### config.mk
export PLATFORM = ihp-sg13g2
export DESIGN_NAME = argon_muldiv_unit
export DESIGN_NICKNAME = d
export VERILOG_FILES = /design/src/rtl/argon_muldiv_unit.sv
export SDC_FILE = /design/constraint.sdc
export NUM_CORES = 1
export LEC_CHECK = 0
export ABC_AREA = 1
export BUFFER_PORTS_ARGS = -buffer_cell sg13g2_buf_2
export CORE_AREA = 18 18 156 159
export DETAILED_ROUTE_END_ITERATION = 6
export DIE_AREA = 0 0 174 177
export PLACE_DENSITY = 0.66
export SLEW_MARGIN = 20
export SYNTH_ARGS = -nofsm -noshare
export SYNTH_HDL_FRONTEND = slang
export SYNTH_SLANG_ARGS = --single-unit
### constraint.sdc
create_clock -name i_Clk -period 3.49 [get_ports i_Clk]
set_input_delay 0.349 -clock i_Clk [delete_from_list [all_inputs] [get_ports i_Clk]]
set_output_delay 0.349 -clock i_Clk [all_outputs]
set_load 0.005 [all_outputs]
### src/rtl/argon_muldiv_unit.sv
// argon_muldiv_unit
// Iterative unsigned multiply / divide unit placed behind the Argon register
// file. A start request captures operands A/B, the opcode and the flags
// register, runs WORD_WIDTH shift-add (multiply) or restoring-divide
// iterations, then writes the result to register C and the updated flags to
// the flags register through the ALU write path.
//
// Configuration macro: ARGON_MULDIV_DIV_EN
//   defined   -> full DIVU/REMU support (restoring divider)
//   undefined -> divider removed; DIVU/REMU write 0 to C and flag DZ and Z
//
// Ports
//   i_Clk           clock, rising edge
//   i_Reset_n       asynchronous active-low reset
//   i_start         start request, sampled only while idle
//   i_op            0 MUL, 1 MULH, 2 DIVU, 3 REMU
//   i_reg_a         operand A (multiplicand / dividend)
//   i_reg_b         operand B (multiplier / divisor)
//   i_reg_flags     current flags register
//   o_busy          high while an operation is in flight (RUN, WB_C, WB_F)
//   o_done          one-cycle pulse during the flags write-back
//   o_write_data    registered write data toward the register file
//   o_write_select  registered write select: 1 = reg C, 2 = flags, 0 = none
module argon_muldiv_unit #(
   parameter int WORD_WIDTH = 16,
   parameter int Z_BIT      = 0,
   parameter int DZ_BIT     = 5
) (
   input  logic                  i_Clk,
   input  logic                  i_Reset_n,
   input  logic                  i_start,
   input  logic [1:0]            i_op,
   input  logic [WORD_WIDTH-1:0] i_reg_a,
   input  logic [WORD_WIDTH-1:0] i_reg_b,
   input  logic [WORD_WIDTH-1:0] i_reg_flags,
   output logic                  o_busy,
   output logic                  o_done,
   output logic [WORD_WIDTH-1:0] o_write_data,
   output logic [1:0]            o_write_select
);

   localparam logic [1:0] WSEL_NONE = 2'd0;
   localparam logic [1:0] WSEL_REGC = 2'd1;
   localparam logic [1:0] WSEL_REGF = 2'd2;

   localparam logic [1:0] S_IDLE = 2'd0;
   localparam logic [1:0] S_RUN  = 2'd1;
   localparam logic [1:0] S_WB_C = 2'd2;
   localparam logic [1:0] S_WB_F = 2'd3;

   localparam int W = WORD_WIDTH;

   logic [1:0]     state;
   logic [4:0]     cnt;
   // Shared accumulator: multiply keeps {partial product, multiplier}, divide
   // keeps {partial remainder, dividend/quotient}.
   logic [2*W-1:0] acc;
   // Multiplicand for multiply, divisor for divide.
   logic [W-1:0]   opnd;
   logic [W-1:0]   flags;
   // Odd opcodes (MULH, REMU) take the upper half of the accumulator.
   logic           sel_hi;
   logic           dz;

   logic [W:0]     mul_sum;
   logic [2*W-1:0] mul_next;
   logic [2*W-1:0] acc_next;
   logic [W-1:0]   result;
   logic [W-1:0]   flags_wb;

`ifdef ARGON_MULDIV_DIV_EN
   logic           is_div;
   logic [W:0]     div_shift;
   logic [W-1:0]   div_diff;
   logic [2*W-1:0] div_next;
`endif

   always_comb begin
      // Shift-add: add multiplicand into the high half when the current
      // multiplier LSB is set, then shift the whole register right.
      mul_sum  = {1'b0, acc[2*W-1:W]} + {1'b0, (acc[0] ? opnd : {W{1'b0}})};
      mul_next = {mul_sum, acc[W-1:1]};
`ifdef ARGON_MULDIV_DIV_EN
      // Restoring step: remainder shifted left with the next dividend MSB.
      // The difference fits in W bits whenever no borrow occurs, since the
      // incoming remainder is always below the divisor.
      div_shift = acc[2*W-1:W-1];
      div_diff  = div_shift[W-1:0] - opnd;
      if (div_shift >= {1'b0, opnd})
         div_next = {div_diff, acc[W-2:0], 1'b1};
      else
         div_next = {div_shift[W-1:0], acc[W-2:0], 1'b0};
      acc_next = is_div ? div_next : mul_next;
`else
      acc_next = mul_next;
`endif
      result = sel_hi ? acc_next[2*W-1:W] : acc_next[W-1:0];

      // During WB_C the output register holds the result just written.
      flags_wb         = flags;
      flags_wb[Z_BIT]  = (o_write_data == {W{1'b0}});
      flags_wb[DZ_BIT] = dz;
   end

   always_ff @(posedge i_Clk or negedge i_Reset_n) begin
      if (!i_Reset_n) begin
         state          <= S_IDLE;
         cnt            <= 5'd0;
         acc            <= '0;
         opnd           <= '0;
         flags          <= '0;
         sel_hi         <= 1'b0;
         dz             <= 1'b0;
`ifdef ARGON_MULDIV_DIV_EN
         is_div         <= 1'b0;
`endif
         o_write_data   <= '0;
         o_write_select <= WSEL_NONE;
      end else begin
         o_write_select <= WSEL_NONE;
         case (state)
            S_IDLE: begin
               if (i_start) begin
                  sel_hi <= i_op[0];
                  flags  <= i_reg_flags;
                  cnt    <= 5'd0;
                  dz     <= 1'b0;
                  if (!i_op[1]) begin
                     acc   <= {{W{1'b0}}, i_reg_b};
                     opnd  <= i_reg_a;
`ifdef ARGON_MULDIV_DIV_EN
                     is_div <= 1'b0;
`endif
                     state <= S_RUN;
`ifdef ARGON_MULDIV_DIV_EN
                  end else if (i_reg_b != {W{1'b0}}) begin
                     acc    <= {{W{1'b0}}, i_reg_a};
                     opnd   <= i_reg_b;
                     is_div <= 1'b1;
                     state  <= S_RUN;
                  end else begin
                     // Divide by zero: quotient all-ones, remainder = A.
                     dz             <= 1'b1;
                     o_write_data   <= i_op[0] ? i_reg_a : {W{1'b1}};
                     o_write_select <= WSEL_REGC;
                     state          <= S_WB_C;
                  end
`else
                  end else begin
                     // No divider built: report the opcode as illegal.
                     dz             <= 1'b1;
                     o_write_data   <= '0;
                     o_write_select <= WSEL_REGC;
                     state          <= S_WB_C;
                  end
`endif
               end
            end
            S_RUN: begin
               acc <= acc_next;
               cnt <= cnt + 5'd1;
               if (cnt == 5'(W - 1)) begin
                  cnt            <= 5'd0;
                  o_write_data   <= result;
                  o_write_select <= WSEL_REGC;
                  state          <= S_WB_C;
               end
            end
            S_WB_C: begin
               o_write_data   <= flags_wb;
               o_write_select <= WSEL_REGF;
               state          <= S_WB_F;
            end
            default: begin
               o_write_data <= '0;
               state        <= S_IDLE;
            end
         endcase
      end
   end

   assign o_busy = (state != S_IDLE);
   assign o_done = (state == S_WB_F);

endmodule

==> flow_metrics.env, run 1 <==
export IMPL_status="finished with violations"
export IMPL_violations="max-fanout violations"
export IMPL_peakVddDrop_mv=10.0
export IMPL_first_pass_iters=4
export IMPL_synth_yosys_seq_area_share_pct=51.9
export IMPL_synthCells=536
export IMPL_drive_gt1_share_pct=16.8
export IMPL_die_area_um2=30800
export IMPL_slew_violations=0
export IMPL_portBuffers=70
export IMPL_cp_max_fo=7
export IMPL_mostFrequentLayoutCells="dfrbpq_1 (89), inv_1 (73), buf_2 (70)"
export IMPL_clkPwrFrac_pct=21.6
export IMPL_synth_cell_types=28
export IMPL_worst_setup_path_start_kind="flop"
export IMPL_required_ps=3650
export IMPL_finClkSkew_ps=19.0
export IMPL_synth_nets=589
export IMPL_critPathLaunch="acc[0]"
export IMPL_cp_end_kind="flop"
export IMPL_rows=37
export IMPL_cp_arrival_ps=2380
export IMPL_hold_buffers=0
export IMPL_finalSetupViolations=0
export IMPL_ctsRootBufferMaster="buf_8"
export IMPL_avgSynthCellArea_um2=15.7
export IMPL_pre_cts_slack_ps=1280
export IMPL_numCtsBuffers=17
export IMPL_syn_to_final_growth_pct=18.0
export IMPL_setup_worst_path_class="reg -> reg"
export IMPL_grt_util_all_layers_pct=7.30
export IMPL_yosys_area_top_type="dfrbpq_1"
export IMPL_synth_seq_cells=89
export IMPL_fin_crit_ps=2220
export IMPL_hold_class="in -> reg"
export IMPL_die_x_um=174
export IMPL_p_int_mw=3.32
export IMPL_grt_setup_unrepaired="no"
export IMPL_cts_sinks=89
export IMPL_synth_area_leaders="dfrbpq_1 (52%), o21ai_1 (7.3%), a21oi_1 (7.0%)"
export IMPL_drv_fanout=1
export IMPL_tap_cells=0
export IMPL_vias=3931
export IMPL_cts_max_path_buffers=2
export IMPL_slowest_stage="dfrbpq_1"
export IMPL_grt_max_degree=17
export IMPL_antenna_cells=0
export IMPL_cts_tree="done"
export IMPL_core_um2=19300
export IMPL_clk_latency_ps=300
export IMPL_swShare_pct=29.3
export IMPL_leakagePower_nw=642
export IMPL_maxSlewHeadroom_pct=82.5
export IMPL_grt_pass1_vias=4012
export IMPL_drcViolationCount=0
export IMPL_vias_per_cell=6.01
export IMPL_fin_ws_ps=1270
export IMPL_postCtsSetupRepairBufs=0
export IMPL_fillers=1123
export IMPL_cts_max_level=4
export IMPL_layout_cells_most_common="dfrbpq_1"
export IMPL_drtIter0Drc=203
export IMPL_die_height_um=177
export IMPL_worstHoldStart="i_start"
export IMPL_synth_top_area_share_pct=51.9
export IMPL_io_pins=73
export IMPL_tns_ps=0
export IMPL_yosysWarnings=1
export IMPL_cts_repair_resized=0
export IMPL_path_cells="buf_1 > buf_1 > inv_2 > buf_1 > buf_1 > o21ai_1 > nor2b_1 > nand2_2 > nand2_2 > nand3_1 > nand2_2 > nand3_1 > nand2_2 > nand3_1 > and2_1 > o21ai_1"
export IMPL_start_util_pct=43.6
export IMPL_p_sw_mw=1.37
export IMPL_grt_pass1_wl_um=25500
export IMPL_seqPwrFrac_pct=47.9
export IMPL_netlist_area_um2=8400
export IMPL_hold_viol=0
export IMPL_nNetsFinal=702
export IMPL_fin_crit_sh_pct=63.6
export IMPL_power_density_nw_per_um2=473
export IMPL_dp_hpwl_um=13100
export IMPL_gp_congestion=0.488
export IMPL_drt_wl_total_um=16400
export IMPL_maxCapViolations=0
export IMPL_overflow=0
export IMPL_avgRoutedWirePerCell_um=25.1
export IMPL_fmax_mhz=451
export IMPL_cts_clk_slew_worst_paths_ps=30
export IMPL_worst_slew_pin_slew_ps=440
export IMPL_postRouteAntennaNets=0
export IMPL_r2r_start="acc[0]"
export IMPL_critPathMaxStageDelay_ps=250
export IMPL_antenna_found_initial=0
export IMPL_comb_power_share_pct=30.5
==> state kept, by name (all words and copies together) (netlist names) <==
name            count
dz                  1
acc                32
opnd               16
cnt                 5
o_write_data       16
sel_hi              1
o_write_select      2
state               2
flags              14
==> worst max-delay path, delay by kind of cell, from the launching register on <==
kind / cells / cell delay, ps
compound gates: 2 / 230
flops: 1 / 250
buf+inv: 5 / 760
simple gates: 9 / 840
==> cells by family (layout without fill, tap and decap cells) <==
kind of cell,Yosys count,after routing,share of synthesized area [%]
and+or+nand+nor,168,168,16.7
AOI/OAI and AO/OA,151,151,16.9
buffers and inverters,94,212,7.73
DFF,89,89,51.9
muxes,22,22,4.75
xor gates and xnor gates,12,12,2.07
==> per-layer routing <==
layer / up-vias / global-route usage, % / routed length [µm]
Metal5: - / 0 / 0
Metal4: 0 / 0.0149 / 388
Metal3: 52 / 10.6 / 6780
Metal2: 1805 / 19.7 / 9250
Metal1: 2074 / - / -
==> power groups by stage <==
stage / Sequential, mW / Clock (mW) / Combinational (mW)
final: 2.25 / 1.01 / 1.43
after global routing: 2.29 / 1.07 / 1.61
after CTS: 2.25 / 1.03 / 1.44
after detailed placement: 2.26 / 0 / 1.42
after global placement: 2.26 / 0 / 1.38
after floorplan: 2.19 / 0 / 1.06
==> final timing paths <==
check | cells after the start | endpoint | slack [ps]
min | 2 | cnt[2] | 200
min reg2reg | 2 | cnt[4] | 280
max | 16 | acc[30] | 1270
max in group asynchronous | 5 | o_write_data[4] | 2310
min in group asynchronous | 1 | opnd[0] | 260
max reg2reg | 16 | acc[30] | 1270
==> area by class of cell <==
cell class,instances,area (µm²),share of cell area [%]
Sequential cell,89,4360,44.0
Multi-Input combinational cell,353,3390,34.2
Timing Repair Buffer,121,1010,10.1
Clock buffer,17,749,7.56
Inverter,67,367,3.70
Clock inverter,7,38.1,0.384
==> cells in the mapped netlist (all sizes together) <==
library cell	count
dfrbpq	89
nand2	82
o21ai	68
a21oi	67
inv	67
nor2	35
buf	27
mux2	22
nand3	18
a22oi	13
nor2b	11
xnor2	10
nand2b	7
nor3	7
nand4	3
a21o	2
and3	2
nor4	2
xor2	2
a221oi	1
and2	1
==> per-stage QoR <==
step | hold slack [ps] | total power, mW | std cells | util (%) | cell area, µm²
2_1_floorplan | 254 | 3.26 | 536 | - | 8400
3_3_place_gp | 266 | 3.64 | 630 | 47.3 | 9120
3_5_place_dp | 270 | 3.69 | 630 | 47.3 | 9120
4_1_cts | 194 | 4.72 | 654 | 51.4 | 9910
5_1_grt | 180 | 4.97 | 654 | 51.4 | 9910
6_report | 204 | 4.69 | 654 | 51.4 | 9910
No activity file was read; power rests on OpenSTA's default activity.
==> run 2: changes to the inputs <==
ABC_AREA = 0   (was 1)
CORE_AREA = 18 18 164 167   (was 18 18 156 159)
DIE_AREA = 0 0 182 185   (was 0 0 174 177)
PLACE_DENSITY = unset   (was 0.66)
clock period = 2.26 ns   (was 3.49 ns; I/O delays follow)
==> flow_metrics.env, run 2 <==
export IMPL_maxSlewHeadroom_pct=84.0
export IMPL_numCtsBuffers=17
export IMPL_finalSetupViolations=0
export IMPL_synth_top_area_share_pct=46.7
export IMPL_cts_tree="done"
export IMPL_synth_common_cells="dfrbpq_1 (89), nand2_1 (76), o21ai_1 (68)"
export IMPL_first_pass_iters=5
export IMPL_synth_cell_types=33
export IMPL_synth_seq_cells=89
export IMPL_clk_latency_ps=300
export IMPL_dp_hpwl_um=14600
export IMPL_holdWs_ps=119
export IMPL_antenna_cells=0
export IMPL_yosysWarnings=1
export IMPL_post_route_util_pct=49.0
export IMPL_drcViolationCount=0
export IMPL_synth_yosys_seq_area_share_pct=46.7
export IMPL_postRouteAntennaNets=0
export IMPL_drv_fanout=1
export IMPL_required_ps=2440
export IMPL_die_height_um=185
export IMPL_synth_compound_area_share_pct=15.8
export IMPL_peakVddDrop_mv=11.4
export IMPL_rows=39
export IMPL_finClkSkew_ps=6.78
export IMPL_comb_power_share_pct=33.7
export IMPL_overflow=0
export IMPL_p_int_mw=5.33
export IMPL_grt_util_all_layers_pct=7.53
export IMPL_violations="max-fanout violations"
export IMPL_avgSynthCellArea_um2=16.3
export IMPL_start_util_pct=43.5
export IMPL_die_x_um=182
export IMPL_drt_wl_total_um=18400
export IMPL_cts_sinks=89
export IMPL_grt_pass1_vias=4362
export IMPL_pre_cts_slack_ps=215
export IMPL_fin_ws_ps=257
export IMPL_seqPwrFrac_pct=46.4
export IMPL_fin_crit_ps=2000
export IMPL_fmax_mhz=499
export IMPL_nNetsFinal=718
export IMPL_cts_max_path_buffers=2
export IMPL_fin_crit_sh_pct=88.6
export IMPL_status="finished with violations"
export IMPL_maxCapViolations=0
export IMPL_synth_ff_type="dfrbpq_1"
export IMPL_power_density_nw_per_um2=741
export IMPL_grt_pass1_wl_um=29000
export IMPL_cts_clk_slew_worst_paths_ps=30
export IMPL_largest_reg_flops=32
export IMPL_die_area_um2=33700
export IMPL_antenna_found_initial=0
export IMPL_cp_max_fo=6
export IMPL_synth_simple_area_share_pct=18.4
export IMPL_setup_worst_path_class="reg -> reg"
export IMPL_worst_setup_path_start_kind="flop"
export IMPL_largest_register="acc"
export IMPL_leakagePower_nw=745
export IMPL_tns_ps=0
export IMPL_synth_comb_area_leader="simple AND/OR/NAND/NOR gates"
export IMPL_ctsRootBufferMaster="buf_8"
export IMPL_clkPwrFrac_pct=20.0
export IMPL_cts_max_level=4
export IMPL_grt_max_degree=17
export IMPL_core_um2=21400
export IMPL_swShare_pct=31.6
export IMPL_gp_congestion=0.491
export IMPL_synth_nets=627
export IMPL_synth_xor_area_share_pct=4.20
export IMPL_hold_class="in -> reg"
export IMPL_drive_gt1_share_pct=15.1
export IMPL_cp_end_kind="flop"
export IMPL_hold_viol=0
export IMPL_layout_cells_most_common="dfrbpq_1"
export IMPL_yosys_area_top_type="dfrbpq_1"
export IMPL_vias_per_cell=6.43
export IMPL_p_sw_mw=2.46
export IMPL_worst_slew_pin_slew_ps=402
export IMPL_netlist_area_um2=9330
export IMPL_cp_arrival_ps=2180
export IMPL_io_pins=73
export IMPL_synthMostInstantiatedCell="dfrbpq_1"
export IMPL_synth_mux_area_share_pct=6.61
export IMPL_avgRoutedWirePerCell_um=27.5
export IMPL_grt_setup_unrepaired="no"
export IMPL_portBuffers=70
export IMPL_vias=4311
export IMPL_syn_to_final_growth_pct=12.7
export IMPL_synth_area_leaders="dfrbpq_1 (47%), mux2_1 (6.6%), o21ai_1 (6.6%)"
export IMPL_synthCells=574
export IMPL_r2r_slack_ps=260
export IMPL_drtIter0Drc=270
export IMPL_mostFrequentLayoutCells="dfrbpq_1 (89), nand2_1 (76), buf_2 (74)"
export IMPL_largestRegisters="acc (32), o_write_data (16), opnd (16)"
export IMPL_tap_cells=0
export IMPL_slew_violations=0
==> run 2: cell types whose count changed after synthesis, moves of 6 or more <==
cell,delta
buf_4,+16
a21oi_1,-24
nor2b_1,-7
nand2_2,-20
mux2_1,+12
or2_1,+10
nand2_1,+14
and3_1,+7
a221oi_1,+6
a22oi_1,+10
xor2_1,+10
and2_1,+21
inv_1,-45
==> run 2: final timing paths <==
check	start	depth (start not counted)	end
worst max-delay path	acc[16]	11	o_write_data[13]
worst min-delay path	i_reg_a[11]	2	opnd[11]
worst max register to register	acc[16]	11	o_write_data[13]
worst min register to register	cnt[4]	1	cnt[4]
max in group asynchronous	i_Reset_n	4	o_write_data[4]
min in group asynchronous	i_Reset_n	1	flags[12]
==> run 2: kinds of logic (layout without fill, tap and decap cells) <==
group | after synthesis | in the layout
AND/OR/NAND/NOR | 201 | 201
AO/OA/AOI/OAI | 149 | 149
flip-flops | 89 | 89
buffers and inverters | 74 | 170
multiplexers | 34 | 34
XOR/XNOR | 27 | 27
==> run 2: through the flow <==
step	std cells	power [mW]	instance area (µm²)
3_3_place_gp	645	6.13	9720
3_5_place_dp	645	6.23	9720
6_report	670	7.79	10500
4_1_cts	669	7.82	10500
5_1_grt	670	8.27	10500
2_1_floorplan	574	5.62	9330
==> run 2: power groups by stage <==
stage / Sequential (mW) / Clock (mW) / Combinational [mW]
finish: 3.61 / 1.56 / 2.62
global route: 3.69 / 1.64 / 2.93
CTS: 3.62 / 1.58 / 2.62
detailed placement: 3.63 / 0 / 2.60
global placement: 3.61 / 0 / 2.52
floorplan: 3.36 / 0 / 2.26
==> run 2: cell type report <==
cell class / instances / area, µm²
fillers: 1249 / 10900
flip-flops and latches: 89 / 4360
multi-input cells: 411 / 4200
repair buffers: 124 / 1030
clock buffers: 17 / 749
inverters: 22 / 132
clock inverters: 7 / 38.1
==> run 2: worst max-delay path, cell delays in order, from the launching register on <==
cell	delay (ps)
dfrbpq_1	230
nand3_1	100
nand3_1	240
a221oi_1	250
nor4_1	90
a21o_1	170
o21ai_1	100
a22oi_1	130
nor3_2	200
xor2_1	180
nand4_1	140
nand2_1	50
==> run 2: repair_timing <==
item,CTS,global route
hold endpoints to repair,0,0
endpoints found under the setup margin,0,1
resized for setup,0,0
setup buffers,0,1
hold buffers,0,0
==> run 2: layer usage <==
metal   routed length (µm)  GRT usage [%]  part of all wire (%)
Metal4                 511          0.232                   2.8
Metal3                7710           11.1                    42
Metal5                  17              0                 0.092
Metal2               10200           20.0                    55
